**src/rtl/voice_frame_mixer.sv**
```systemverilog
// voice_frame_mixer: time-multiplexed voice scheduler plus per-frame sample mixer.
// The scheduler issues a voice index and stage count to the synthesis chain.
// The mixer sums the tagged samples that come back from the chain, applying a
// per-voice mute mask, and emits one mixed sample per frame.
// Optional build macro VOICE_MIXER_SATURATE_EN: clamp the output to OUT_W and flag
// clipping on o_clip. Without it the output wraps and o_clip is tied low.
module voice_frame_mixer #(
    parameter int unsigned NUM_VOICES = 256,
    parameter int unsigned STAGES     = 4,
    parameter int unsigned SAMPLE_W   = 16,
    parameter int unsigned OUT_W      = 24,
    parameter int unsigned SHIFT      = 0,
    localparam int unsigned VI_W      = $clog2(NUM_VOICES),
    localparam int unsigned ST_W      = (STAGES > 2) ? $clog2(STAGES) : 1,
    localparam int unsigned ACC_W     = SAMPLE_W + VI_W
) (
    input  logic                       i_clk,
    input  logic                       i_reset,
    input  logic                       i_enable,
    output logic [VI_W-1:0]            o_voice_index,
    output logic [ST_W-1:0]            o_pipeline_state,
    input  logic signed [SAMPLE_W-1:0] i_sample,
    input  logic                       i_sample_valid,
    input  logic [VI_W-1:0]            i_sample_voice,
    input  logic                       i_mute_we,
    input  logic [VI_W-1:0]            i_mute_voice,
    input  logic                       i_mute_value,
    output logic signed [OUT_W-1:0]    o_mixed_sample,
    output logic                       o_sample_valid,
    output logic                       o_clip
);

    logic [ST_W-1:0]          stage_q, stage_d;
    logic [VI_W-1:0]          voice_q, voice_d;
    logic [NUM_VOICES-1:0]    mute_q, mute_d;
    logic signed [ACC_W-1:0]  acc_q, acc_d;
    logic signed [ACC_W-1:0]  sample_ext, sample_gated, sum, shifted;
    logic signed [OUT_W-1:0]  mixed_q, mixed_d, out_value;
    logic                     valid_q;
    logic                     frame_end;
    logic                     clip;

    // Scheduler next state: stage counts through the slot, voice advances on stage wrap.
    always_comb begin
        stage_d = stage_q;
        voice_d = voice_q;
        if (i_enable) begin
            if (stage_q == ST_W'(STAGES - 1)) begin
                stage_d = '0;
                voice_d = voice_q + 1'b1; // power-of-two voice count wraps naturally
            end else begin
                stage_d = stage_q + 1'b1;
            end
        end
    end

    // Mute mask update; samples in the same cycle still see the old mask.
    always_comb begin
        mute_d = mute_q;
        if (i_mute_we) begin
            mute_d[i_mute_voice] = i_mute_value;
        end
    end

    assign sample_ext   = {{VI_W{i_sample[SAMPLE_W-1]}}, i_sample};
    assign sample_gated = (i_sample_valid && !mute_q[i_sample_voice]) ? sample_ext : '0;
    assign sum          = acc_q + sample_gated;
    assign shifted      = sum >>> SHIFT;
    assign frame_end    = i_sample_valid && (i_sample_voice == VI_W'(NUM_VOICES - 1));

`ifdef VOICE_MIXER_SATURATE_EN
    localparam logic signed [ACC_W-1:0] OutMax = {{(ACC_W - OUT_W + 1){1'b0}}, {(OUT_W - 1){1'b1}}};
    localparam logic signed [ACC_W-1:0] OutMin = {{(ACC_W - OUT_W + 1){1'b1}}, {(OUT_W - 1){1'b0}}};

    // Reduce the shifted frame sum to OUT_W by clamping to the signed output range.
    always_comb begin
        out_value = shifted[OUT_W-1:0];
        clip      = 1'b0;
        if (shifted > OutMax) begin
            out_value = OutMax[OUT_W-1:0];
            clip      = 1'b1;
        end else if (shifted < OutMin) begin
            out_value = OutMin[OUT_W-1:0];
            clip      = 1'b1;
        end
    end
`else
    logic unused_shift_hi;

    // Reduce the shifted frame sum to OUT_W by two's-complement truncation.
    always_comb begin
        out_value = shifted[OUT_W-1:0];
        clip      = 1'b0;
    end
    assign unused_shift_hi = ^{shifted, clip};
`endif

    // Accumulator and output hold: frame end clears the sum and latches a new output.
    always_comb begin
        acc_d   = sum;
        mixed_d = mixed_q;
        if (frame_end) begin
            acc_d   = '0;
            mixed_d = out_value;
        end
    end

    // State registers for scheduler, mute mask, accumulator and output sample.
    always_ff @(posedge i_clk or posedge i_reset) begin
        if (i_reset) begin
            stage_q <= '0;
            voice_q <= '0;
            mute_q  <= '0;
            acc_q   <= '0;
            mixed_q <= '0;
            valid_q <= 1'b0;
        end else begin
            stage_q <= stage_d;
            voice_q <= voice_d;
            mute_q  <= mute_d;
            acc_q   <= acc_d;
            mixed_q <= mixed_d;
            valid_q <= frame_end;
        end
    end

`ifdef VOICE_MIXER_SATURATE_EN
    logic clip_q;

    // Clip flag accompanies the output strobe only.
    always_ff @(posedge i_clk or posedge i_reset) begin
        if (i_reset) begin
            clip_q <= 1'b0;
        end else begin
            clip_q <= frame_end & clip;
        end
    end
    assign o_clip = clip_q;
`else
    assign o_clip = 1'b0;
`endif

    assign o_voice_index    = voice_q;
    assign o_pipeline_state = stage_q;
    assign o_mixed_sample   = mixed_q;
    assign o_sample_valid   = valid_q;

endmodule

```
**config.mk**
```make
export PLATFORM = ihp-sg13g2
export DESIGN_NAME = voice_frame_mixer
export DESIGN_NICKNAME = d
export VERILOG_FILES = /design/src/rtl/voice_frame_mixer.sv
export SDC_FILE = /design/constraint.sdc
export NUM_CORES = 1
export LEC_CHECK = 0
export BUFFER_PORTS_ARGS = -buffer_cell sg13g2_buf_2
export CORE_MARGIN = 24
export CORE_UTILIZATION = 30
export CTS_CLUSTER_SIZE = 5
export DETAILED_ROUTE_END_ITERATION = 6
export GPL_TIMING_DRIVEN = 0
export PLACE_DENSITY = 0.47
export SLEW_MARGIN = 5
export SYNTH_ARGS = -nofsm -noshare
export SYNTH_HDL_FRONTEND = slang
export SYNTH_SLANG_ARGS = --single-unit
```
**constraint.sdc**
```tcl
create_clock -name i_clk -period 8.8 [get_ports i_clk]
set_clock_uncertainty 0.1 [all_clocks]
set_input_delay 1.32 -clock i_clk [delete_from_list [all_inputs] [get_ports i_clk]]
set_output_delay 1.32 -clock i_clk [all_outputs]
set_load 0.05 [all_outputs]
```
-- Yosys cells after proc, flatten, opt, wreduce, memory -nomap -nowiden
Index checks and enable logic that the tools add are counted.
W data, S select, Z words.
- bits in registers: 315
- output and inout bits: 36
- add/sub/neg operators: 3
- $lt $le $gt $ge: 3
- eq/ne operators: 2
- multiplexer cells: 8
- reduce and logical (&&, ||, !) cells: 5
- operators by type and width (kind ; count):
    $bwmux W256 ; 1
    $mux W24 ; 2
    $add A24 B24 Y24 ; 1
    $lt A8 B9 Y1 const B ; 2
    $add A8 B1 Y8 const B ; 1
    $bmux W1 S8 ; 1
    $demux W1 S8 ; 1
    $eq A8 B8 Y1 const B ; 1
    $ge A8 B1 Y1 const B ; 1
    $logic_and A1 B1 Y1 ; 3
    $add A2 B1 Y2 const B ; 1
    $eq A2 B2 Y1 const B ; 1
    $mux W1 ; 2
    $mux W2 ; 1
    $reduce_and A2 Y1 ; 1
    $logic_not A1 Y1 ; 1

-- Depth between registers and ports, before layout
Gate-level depths: netlist (run 1).
- depth after elaboration: 7
- depth in mapped cells: 18

-- Worst setup path before layout (run 1)
OpenSTA, ideal clock, no wires.
- path kind: input to register
- from: input i_sample_voice[0]
- to: register acc_q[22]
- setup time: 0.118 ns
- arrival time: 3.344 ns
- data required time: 8.582 ns
- slack: 5.238 ns
- cell stages on the path: 17
- path through: buf_2 -> buf_8 -> buf_4 -> mux4_1 -> mux2_1 -> mux4_1 -> or2_1 -> a21oi_1 -> buf_8 -> or2_1 -> buf_2 -> nand4_1 -> buf_4 -> or3_2 -> o21ai_1 -> nor2_2 -> mux2_1
- word-level cells in the longest chain between the ends: 7
- elaborated cells between the ends (all ways): 9
- classes of those cells: add/sub (1); eq/ne (1); mux (4); reduce/logical (3)
- RTL lines (what ; line ; source):
    from (decl) ; 24 ; input logic [VI_W-1:0] i_sample_voice,
    $bmux W1 S8 ; 66 ; assign sample_gated = (i_sample_valid && !mute_q[i_sample_voice]) ? sample_ext : '0;
    $mux W1 (implied by the code) ; 66 ;
    $logic_not A1 Y1 ; 66 ;
    $logic_and A1 B1 Y1 ; 66 ;
    $mux W24 ; 66 ;
    $add A24 B24 Y24 ; 67 ; assign sum = acc_q + sample_gated;
    $mux W24 * ; 102 ; if (frame_end) begin
    named net acc_d[22] ; 36 ; logic signed [ACC_W-1:0] acc_q, acc_d;
    to (signal assigned) ; 114 ; acc_q <= '0;
    to (signal assigned) ; 121 ; acc_q <= acc_d;
    to (decl) ; 36 ;
The timed path passes the listed nets; every way through them passes the cells marked *. The select of a mux whose other input is x is not followed.
A chain may end at the register's enable or synchronous reset.

-- Worst setup path in the final report (run 1)
- from: input i_sample_voice[0]
- to: register mixed_q[23] (netlist: o_mixed_sample[23])
- word-level cells in the longest chain between the ends: 6
- elaborated cells between the ends (all ways): 8
- classes of those cells: add/sub (1); eq/ne (1); mux (3); reduce/logical (3)
- RTL lines (what ; line ; source):
    $bmux W1 S8 ; 66 ;
    $mux W1 (implied by the code) ; 66 ;
    $logic_not A1 Y1 ; 66 ;
    $logic_and A1 B1 Y1 ; 66 ;
    $mux W24 ; 66 ;
    $add A24 B24 Y24 ; 67 ;
    to (signal assigned) ; 122 ; mixed_q <= mixed_d;
    to (decl) ; 38 ; logic signed [OUT_W-1:0] mixed_q, mixed_d, out_value;
Parallel ways exist; a longest one is shown, timed or not. The select of a mux whose other input is x is not followed.

==> results.json, run 1 <==
{
  "antenna_left": 0,
  "status": "complete, but fails checks",
  "hpwl_um": 61100,
  "tapCellCount": 0,
  "max_slew.worst_pin.slew_ns": 0.594,
  "track_usage": 0.0752,
  "multiInputGateArea_um2": 14000,
  "power_density_nw_per_um2": 128,
  "htreeDepth": 4,
  "fin_area_um2": 36700,
  "drt_iter0_markers": 599,
  "post-route-period-util": 0.553,
  "hold_path.class": "register to register",
  "ctsRootBufferMaster": "buf_16",
  "fp.coreArea_um2": 104000,
  "syn_nets": 1660,
  "boundaryPins": 74,
  "p_leak_uw": 4.44,
  "final_max_slew_viol_count": 0,
  "maxCapViolCount": 0,
  "grt_pass1_vias": 13500,
  "diodes": 0,
  "synth_flop_cell": "dfrbpq_1",
  "place_area_um2": 33000,
  "cts_buffer_depth": 3,
  "clock.fmax_mhz": 205,
  "finalPower_uw": 4700,
  "synth_area_per_cell_um2": 19.4,
  "cp_slowest_cell": "buf_1",
  "detail_route.wirelength_um": 79900,
  "critPathKind": "primary input to register",
  "holdBufCountCts": 0,
  "clkTransAtPathRegs_ns": 0.02,
  "synth_area_um2": 31400,
  "first_pass_iters": 4,
  "setup_violations": 0,
  "max-slew-margin-rel": 0.763,
  "drv_fanout": 1,
  "antenna_found_initial": 0,
  "nets": 1946,
  "die_h_um": 372,
  "synth_cell_types": 36,
  "fin_crit_ns": 4.87,
  "cts_tree": "built",
  "critPathCaptureType": "register",
  "fp-row-count": 85,
  "avgViaCountPerCell": 6.64,
  "cts_buffers": 80,
  "grt-ovfl-total": 0,
  "filler_cell_count": 6533,
  "ctsResizeCount": 0,
  "regToRegSetupSlack_ns": 6.01,
  "drc": 0,
  "yosys_warnings": 1,
  "regArea_um2": 15400,
  "grt_max_degree": 17,
  "path_max_fanout": 8,
  "fin_tns_setup_ns": 0,
  "crit_chain": "buf_2 -> buf_8 -> buf_1 -> buf_4 -> buf_1 -> buf_8 -> buf_1 -> mux4_1 -> a21oi_1 -> a221oi_1 -> nand4_1 -> buf_8 -> o21ai_1 -> buf_4 -> buf_1 -> nand3_1 -> or3_1 -> mux2_1 -> xor2_1 -> o21ai_1",
  "cts.sinks": 315,
  "chipWidth_um": 372,
  "drive_gt1_frac": 0.101,
  "avgRoutedWirePerCell_um": 41.9,
  "path_delay_family": "buffers and inverters",
  "syn_to_final_growth_pct": 16.7,
  "syn_inst": 1622,
  "postCtsSetupRepairBufs": 0,
  "wl_metal4_um": 1600,
  "cp.required_ns": 8.90,
  "violations": "max-fanout violations",
  "vdd_drop_max_mv": 2.17,
  "num_vias": 12700,
  "seq_area_frac_synth": 0.491,
  "grt_setup_unrepaired": "no",
  "initial_utilization": 0.303,
  "wl_metal3_um": 38900,
  "portBuffers": 51,
  "final_core_util": 0.353,
  "hold_slack_ns": 0.179,
  "crit_path_frequent_cell": "buf_1",
  "layout_commonest_cell": "dfrbpq_1",
  "yosys_register_bits": 315,
  "grt_pass1_wl_um": 114000,
  "final_cell_mix": "315 x dfrbpq_1, 301 x mux2_1, 291 x buf_1, 281 x nor2_1, 144 x nand2_1",
  "startpoint_type": "primary input",
  "die-area_um2": 138000,
  "gp_congestion": 0.503,
  "arrival_ns": 4.96,
  "metal2_length_um": 39400,
  "clk_latency_ns": 0.33,
  "crit_buf_inv": 10,
  "critPathMaxStageDelay_ns": 0.40,
  "hold_viol": 0
}
synth_stat cells (all sizes together), types with 16 or more instances:
| cell | count | area [um2] |
|---|---|---|
| nand3 | 28 | 254 |
| nor2b | 21 | 191 |
| dfrbpq | 315 | 15400 |
| nor2 | 284 | 2070 |
| o21ai | 52 | 472 |
| mux2 | 301 | 5460 |
| and2 | 21 | 191 |
| buf | 186 | 1910 |
| nand2b | 22 | 200 |
| xor2 | 24 | 348 |
| a21oi | 21 | 191 |
| xnor2 | 22 | 319 |
| nand2 | 146 | 1070 |
| or2 | 16 | 145 |
| inv | 21 | 120 |
| mux4 | 52 | 1980 |
worst register-to-register path, stage by stage, from the launching register on:
cell and delay [ns]:
dfrbpq_1 0.18, mux4_1 0.23, a21o_1 0.13, a21oi_1 0.06
a221oi_1 0.25, a21o_1 0.15, nand4_1 0.32, buf_8 0.18
o21ai_1 0.11, buf_4 0.12, buf_1 0.16, nand3_1 0.18
or3_1 0.16, mux2_1 0.12, xor2_1 0.11, o21ai_1 0.10
stage by stage:
stage / instances / setup slack (ns)
floorplan: 1622 / 1.86
global placement: 1673 / -0.678
detailed placement: 1826 / 3.59
CTS: 1907 / 3.97
global route: 1907 / 3.75
finish: 1907 / 3.93
area by class of cell:
cell class / instances / area share
plain buffers: 186 / 0.0520
clock buffers: 81 / 0.100
inverters: 21 / 0.00326
multi-input cells: 1099 / 0.381
flip-flops and latches: 315 / 0.421
tie cells: 1 / 0.000198
repair buffers: 204 / 0.0429
where the power goes:
part | switching, uW | internal [uW]
combinational | 353 | 281
clock | 555 | 1330
sequential | 47.1 | 2130
total | 954 | 3750
metal layers:
metal,part of all wire,GRT usage,vias up
Metal1,-,-,6392
Metal3,0.49,0.132,212
Metal2,0.49,0.171,6051
Metal5,0.00030,0.0000988,-
Metal4,0.020,0.000795,4
flip-flops by register name, summed over array words and instances, names as in the netlist:
| name | flops |
|---|---|
| mute_q | 256 |
| o_voice_index | 8 |
| o_mixed_sample | 24 |
| o_sample_valid | 1 |
| o_pipeline_state | 2 |
| acc_q | 24 |
final timing paths:
| kind | from | end | depth (start not counted) |
|---|---|---|---|
| max in group asynchronous | i_reset | mute_q[128] | 7 |
| min in group asynchronous | i_reset | mute_q[236] | 4 |
| worst max-delay path | i_sample_voice[0] | o_mixed_sample[23] | 20 |
| worst min register to register | o_mixed_sample[4] | o_mixed_sample[4] | 2 |
| worst min-delay path | o_mixed_sample[4] | o_mixed_sample[4] | 2 |
| worst max register to register | mute_q[92] | o_mixed_sample[23] | 15 |
cell families after synthesis:
logic type / after synthesis / synth area share
flops: 315 / 0.491
simple gates: 590 / 0.151
mux: 353 / 0.237
xor+xnor: 46 / 0.0212
compound gates: 110 / 0.0360
buf+inv: 207 / 0.0645
other cells: 1 / 0.000231
Note: power is estimated with default switching activity, not from simulation.
==> run 2: changes to the inputs <==
ABC_AREA = 1   (was unset)
clock period = 4.5 ns   (was 8.8 ns; I/O delays follow)
==> run 2 against run 1 <==
The run still ends with max-fanout violations unresolved; core utilization is 0.71 points higher; via count is 27% higher; combinational power is 58% higher; clock power is 95% higher; cell count is 29% higher; critical path depth is 22 higher; critical path type unchanged; highest routed layer unchanged.
==> results.json, run 2 <==
{
  "power_density_nw_per_um2": 243,
  "max_slew.worst_pin.slew_ns": 0.523,
  "fin_tns_setup_ns": 0,
  "cts_buffers": 80,
  "yosys-top-cells-area": "dfrbpq_1 49%, nand2_1 15%, o21ai_1 9.4%, nand3_1 3.8%, nor2_1 3.0%",
  "clk_latency_ns": 0.33,
  "synth.most_common_cell": "nand2_1",
  "dp.cells": 2384,
  "hpwl_um": 70200,
  "antenna_found_initial": 0,
  "drt_iter0_markers": 860,
  "die-area_um2": 137000,
  "syn_to_final_growth_pct": 18.1,
  "grt-ovfl-total": 0,
  "setup_violations": 0,
  "critPathMaxStageDelay_ns": 0.18,
  "fin_crit_ns": 4.16,
  "seqPwrFrac": 0.475,
  "holdCritStartpoint": "o_pipeline_state[0]",
  "post-route-period-util": 0.924,
  "vdd_drop_max_mv": 5.12,
  "regArea_um2": 15400,
  "yosys_warnings": 1,
  "multiInputGateArea_um2": 13200,
  "grt_pass1_wl_um": 132000,
  "intPower_uw": 7130,
  "fp-row-count": 84,
  "critPathCaptureType": "register",
  "syn_nets": 2185,
  "portBuffers": 62,
  "grt_max_degree": 17,
  "path_delay_family": "simple AND/OR/NAND/NOR gates",
  "avgRoutedWirePerCell_um": 38.1,
  "synth_area_um2": 31200,
  "filler_cell_count": 6636,
  "drive_gt1_frac": 0.122,
  "final_cell_mix": "663 x nand2_1, 323 x o21ai_1, 315 x dfrbpq_1, 251 x buf_1, 132 x nand3_1",
  "synth_flop_cell": "dfrbpq_1",
  "drc": 0,
  "syn_inst": 2147,
  "diodes": 0,
  "largest_register_ff_count": 256,
  "clock.fmax_mhz": 240,
  "crit_buf_inv": 9,
  "hold_path.class": "register to register",
  "pwr-share-clk": 0.413,
  "yosysTopAreaCell": "dfrbpq_1",
  "startpoint": "i_sample_voice[3]",
  "nets": 2504,
  "boundaryPins": 74,
  "seq_area_frac_synth": 0.495,
  "cp.required_ns": 4.61,
  "status": "complete, but fails checks",
  "worst_slack_ns": 0.341,
  "htreeDepth": 4,
  "final_max_slew_viol_count": 0,
  "yosys_register_bits": 315,
  "crit_path_frequent_cell": "nand2_2",
  "critPathKind": "primary input to register",
  "synth_area_per_cell_um2": 14.5,
  "maxCapViolCount": 0,
  "cts_tree": "built",
  "ctsRootBufferMaster": "buf_16",
  "switchingPower_uw": 1810,
  "synth_common_cells": "664 x nand2_1, 323 x o21ai_1, 315 x dfrbpq_1",
  "num_vias": 16100,
  "tapCellCount": 0,
  "hold_viol": 0,
  "grt_pass1_vias": 15800,
  "p_leak_uw": 4.29,
  "arrival_ns": 4.27,
  "die_h_um": 370,
  "dp_slack_ns": -0.762,
  "max-slew-margin-rel": 0.791,
  "layout_commonest_cell": "nand2_1",
  "initial_utilization": 0.305,
  "gp_congestion": 0.470,
  "synth_cell_types": 32,
  "track_usage": 0.0885,
  "violations": "max-fanout violations",
  "first_pass_iters": 4,
  "layout.cells.non_filler": 2465,
  "avgViaCountPerCell": 6.53,
  "detail_route.wirelength_um": 93900,
  "cts.sinks": 315,
  "clkTransAtPathRegs_ns": 0.02,
  "postCtsSetupRepairBufs": 0,
  "regMostFlops": "mute_q",
  "holdBufCountCts": 0,
  "cp_slowest_cell": "buf_2",
  "startpoint_type": "primary input",
  "chipWidth_um": 370,
  "drv_fanout": 1,
  "fp.coreArea_um2": 102000,
  "synth_top_area_share": 0.495,
  "hold_slack_ns": 0.183,
  "rr_startpoint": "mute_q[48]",
  "antenna_left": 0,
  "path_max_fanout": 8,
  "cts_buffer_depth": 3,
  "switching_share": 0.202,
  "comb_power_share": 0.112
}
[run 2: through the flow]
step	instance area, um2	power, uW	util
5_1_grt	36800	9200	0.360
3_3_place_gp	31700	5260	0.310
4_1_cts	36700	8960	0.359
6_report	36800	8940	0.360
2_1_floorplan	31200	4980	-
3_5_place_dp	33000	5270	0.323
[run 2: final cells by class]
class,instances,share of cell area
Sequential cell,315,0.419
Multi-Input combinational cell,1564,0.357
Clock buffer,81,0.0998
Buffer,163,0.0539
Timing Repair Buffer,237,0.0534
Inverter,104,0.0165
Tie cell,1,0.000197
[run 2: logic make-up (layout without fill, tap and decap cells)]
family	count (synthesis)	after routing	share of synthesized area
other	1	1	0.000233
buffers and inverters	267	585	0.0830
AO/OA/AOI/OAI	434	434	0.128
AND/OR/NAND/NOR	1092	1092	0.276
XOR/XNOR	38	38	0.0177
flip-flops	315	315	0.495
[run 2: per-layer routing]
layer	GRT usage	up-vias	wire length, um
Metal1	-	7828	-
Metal2	0.209	7800	46600
Metal3	0.147	465	43000
Metal4	0.00374	2	4260
Metal5	0	-	29
[run 2: worst register-to-register path: cells and delay by family (launching register included)]
| kind | cells | stage delay (ns) |
|---|---|---|
| and+or+nand+nor | 34 | 2.48 |
| DFF | 1 | 0.18 |
| AOI/OAI and AO/OA | 2 | 0.17 |
| buffers and inverters | 2 | 0.25 |
[run 2: what timing repair did]
item | CTS | global route
gates resized for setup | 11 | 37
endpoints found under the setup margin | 20 | 19
pin swaps | 0 | 2
[run 2: path summary, 6_finish.rpt]
| path | end | cells after the start | slack [ns] |
|---|---|---|---|
| max | o_mixed_sample[22] | 42 | 0.34 |
| min | o_pipeline_state[0] | 1 | 0.18 |
| max reg2reg | o_mixed_sample[22] | 38 | 1.22 |
| min reg2reg | o_pipeline_state[0] | 1 | 0.18 |
| max in group asynchronous | mute_q[204] | 7 | 2.68 |
| min in group asynchronous | o_voice_index[0] | 3 | 0.72 |
[run 2: power groups by stage]
stage	Combinational [uW]	Sequential (uW)	Clock (uW)
after CTS	1000	4250	3710
after floorplan	622	4360	0
after global routing	1110	4260	3840
final	1000	4250	3690
after detailed placement	994	4270	0
after global placement	946	4310	0
==> run 3: changes to the inputs <==
CTS_CLUSTER_SIZE = unset   (was 5)
clock period = 5.1 ns   (was 4.5 ns; I/O delays follow)
==> run 3 against run 2 <==
Cell count shrank 1.3%; largest power group unchanged; clock-buffer cell count shrank 31; critical path type unchanged; clock power decreased by 40%; register-to-register slack improved by 0.49 ns; core utilization is 1.5 points lower; hold slack about the same; sequential power fell by 12%; combinational power shrank 12%; worst setup slack got worse by 0.057 ns; routed wire length shrank 0.76%; critical path depth is the same; cell area is 4.2% lower; the flow now finishes without violations.
==> results.json, run 3 (synthesized netlist as in run 2, its figures left out) <==
{
  "largest_register_ff_count": 256,
  "die_h_um": 370,
  "boundaryPins": 74,
  "fin_crit_ns": 4.82,
  "startpoint_type": "primary input",
  "grt_pass1_vias": 15600,
  "worst_slack_ns": 0.285,
  "cts_buffer_depth": 3,
  "detail_route.wirelength_um": 93200,
  "filler_cell_count": 6740,
  "critPathMaxStageDelay_ns": 0.33,
  "critPathCaptureType": "register",
  "ctsRootBufferMaster": "buf_16",
  "hold_slack_ns": 0.183,
  "use_metal2": 0.204,
  "fp.coreArea_um2": 102000,
  "final_cell_mix": "664 x nand2_1, 323 x o21ai_1, 315 x dfrbpq_1, 279 x buf_1, 132 x nand3_1",
  "hold_path.class": "register to register",
  "drv_fanout": 0,
  "cts_buffers": 49,
  "drc": 0,
  "top_usage_layer": "Metal2",
  "maxCapViolCount": 0,
  "cp_slowest_cell": "buf_1",
  "syn_to_final_growth_pct": 13.2,
  "power_density_nw_per_um2": 194,
  "num_vias": 15900,
  "endpoint": "o_mixed_sample[22]",
  "rr_startpoint": "mute_q[48]",
  "hold_viol": 0,
  "htreeDepth": 3,
  "max-slew-margin-rel": 0.781,
  "layout.cells.non_filler": 2434,
  "gp_congestion": 0.470,
  "post-route-period-util": 0.944,
  "reg2reg_to": "o_mixed_sample[22]",
  "startpoint": "i_sample_voice[3]",
  "p_leak_uw": 4.35,
  "avgViaCountPerCell": 6.53,
  "track_usage": 0.0873,
  "grt_use_metal4": 0.00574,
  "first_pass_iters": 4,
  "diodes": 0,
  "nets": 2473,
  "arrival_ns": 4.88,
  "portBuffers": 62,
  "clkTransAtPathRegs_ns": 0.02,
  "place_area_um2": 33000,
  "max_slew.worst_pin.slew_ns": 0.548,
  "regMostFlops": "mute_q",
  "antenna_left": 0,
  "hpwl_um": 70200,
  "setup_violations": 0,
  "ctsResizeCount": 0,
  "drive_gt1_frac": 0.0990,
  "grt_max_degree": 9,
  "dp_slack_ns": -0.252,
  "status": "finished clean",
  "avgRoutedWirePerCell_um": 38.3,
  "initial_utilization": 0.305,
  "drt_iter0_markers": 912,
  "crit_path_frequent_cell": "nand2_2",
  "grt_pass1_wl_um": 131000,
  "holdBufCountCts": 0,
  "cts.sinks": 315,
  "dp.cells": 2384,
  "chipWidth_um": 370,
  "r2r_cells": 38,
  "layout_commonest_cell": "nand2_1",
  "grt_setup_unrepaired": "no",
  "postCtsSetupRepairBufs": 0,
  "fp-row-count": 84,
  "path_max_fanout": 8,
  "clock.fmax_mhz": 208,
  "final_max_slew_viol_count": 0,
  "tapCellCount": 0,
  "fin_tns_setup_ns": 0,
  "die-area_um2": 137000,
  "grt-ovfl-total": 0,
  "vdd_drop_max_mv": 6.35,
  "clk_latency_ns": 0.28,
  "cp.required_ns": 5.16,
  "antenna_found_initial": 0,
  "fin_area_um2": 35300,
  "cts_tree": "built",
  "critPathKind": "primary input to register",
  "regToRegSetupSlack_ns": 1.71,
  "grt.metal3_usage": 0.145
}
run 3: layer usage:
| metal | vias to the layer above | wire length, um |
|---|---|---|
| Metal1 | 7751 | - |
| Metal3 | 412 | 43000 |
| Metal5 | - | 42 |
| Metal4 | 8 | 4250 |
| Metal2 | 7728 | 45900 |
run 3: worst max-delay path, delay by kind of cell:
kind | cells | cell delay [ns]
simple gates | 31 | 2.25
buf+inv | 9 | 1.56
compound gates | 2 | 0.28
run 3: metrics by stage:
stage                      util  total power, uW
after floorplan               -             4390
after global placement    0.310             4640
after detailed placement  0.323             4650
after CTS                 0.345             6850
after global routing      0.345             7050
final                     0.345             6840
run 3: worst min-delay path by stage:
stage | startpoint | to | slack (ns) | cells past startpoint
floorplan | mute_q[75] | mute_q[75] | 0.17 | 2
global placement | o_voice_index[7] | o_voice_index[7] | 0.17 | 1
detailed placement | mute_q[219] | mute_q[219] | 0.18 | 2
CTS | mute_q[219] | mute_q[219] | 0.19 | 2
global route | mute_q[219] | mute_q[219] | 0.20 | 2
finish | o_pipeline_state[0] | o_pipeline_state[0] | 0.18 | 1
run 3: final cells by class:
type | count | area (um2) | area share
clock buffer | 50 | 2270 | 0.0643
tie | 1 | 7.26 | 0.000206
buffer | 163 | 1980 | 0.0562
sequential | 315 | 15400 | 0.437
timing repair buffer | 237 | 1840 | 0.0522
multi-input combinational | 1564 | 13200 | 0.373
inverter | 104 | 606 | 0.0172
run 3: where the power goes:
part,switching (uW),internal (uW),total [uW]
Clock,790,1430,2220
Sequential,76.4,3670,3740
Combinational,565,313,878
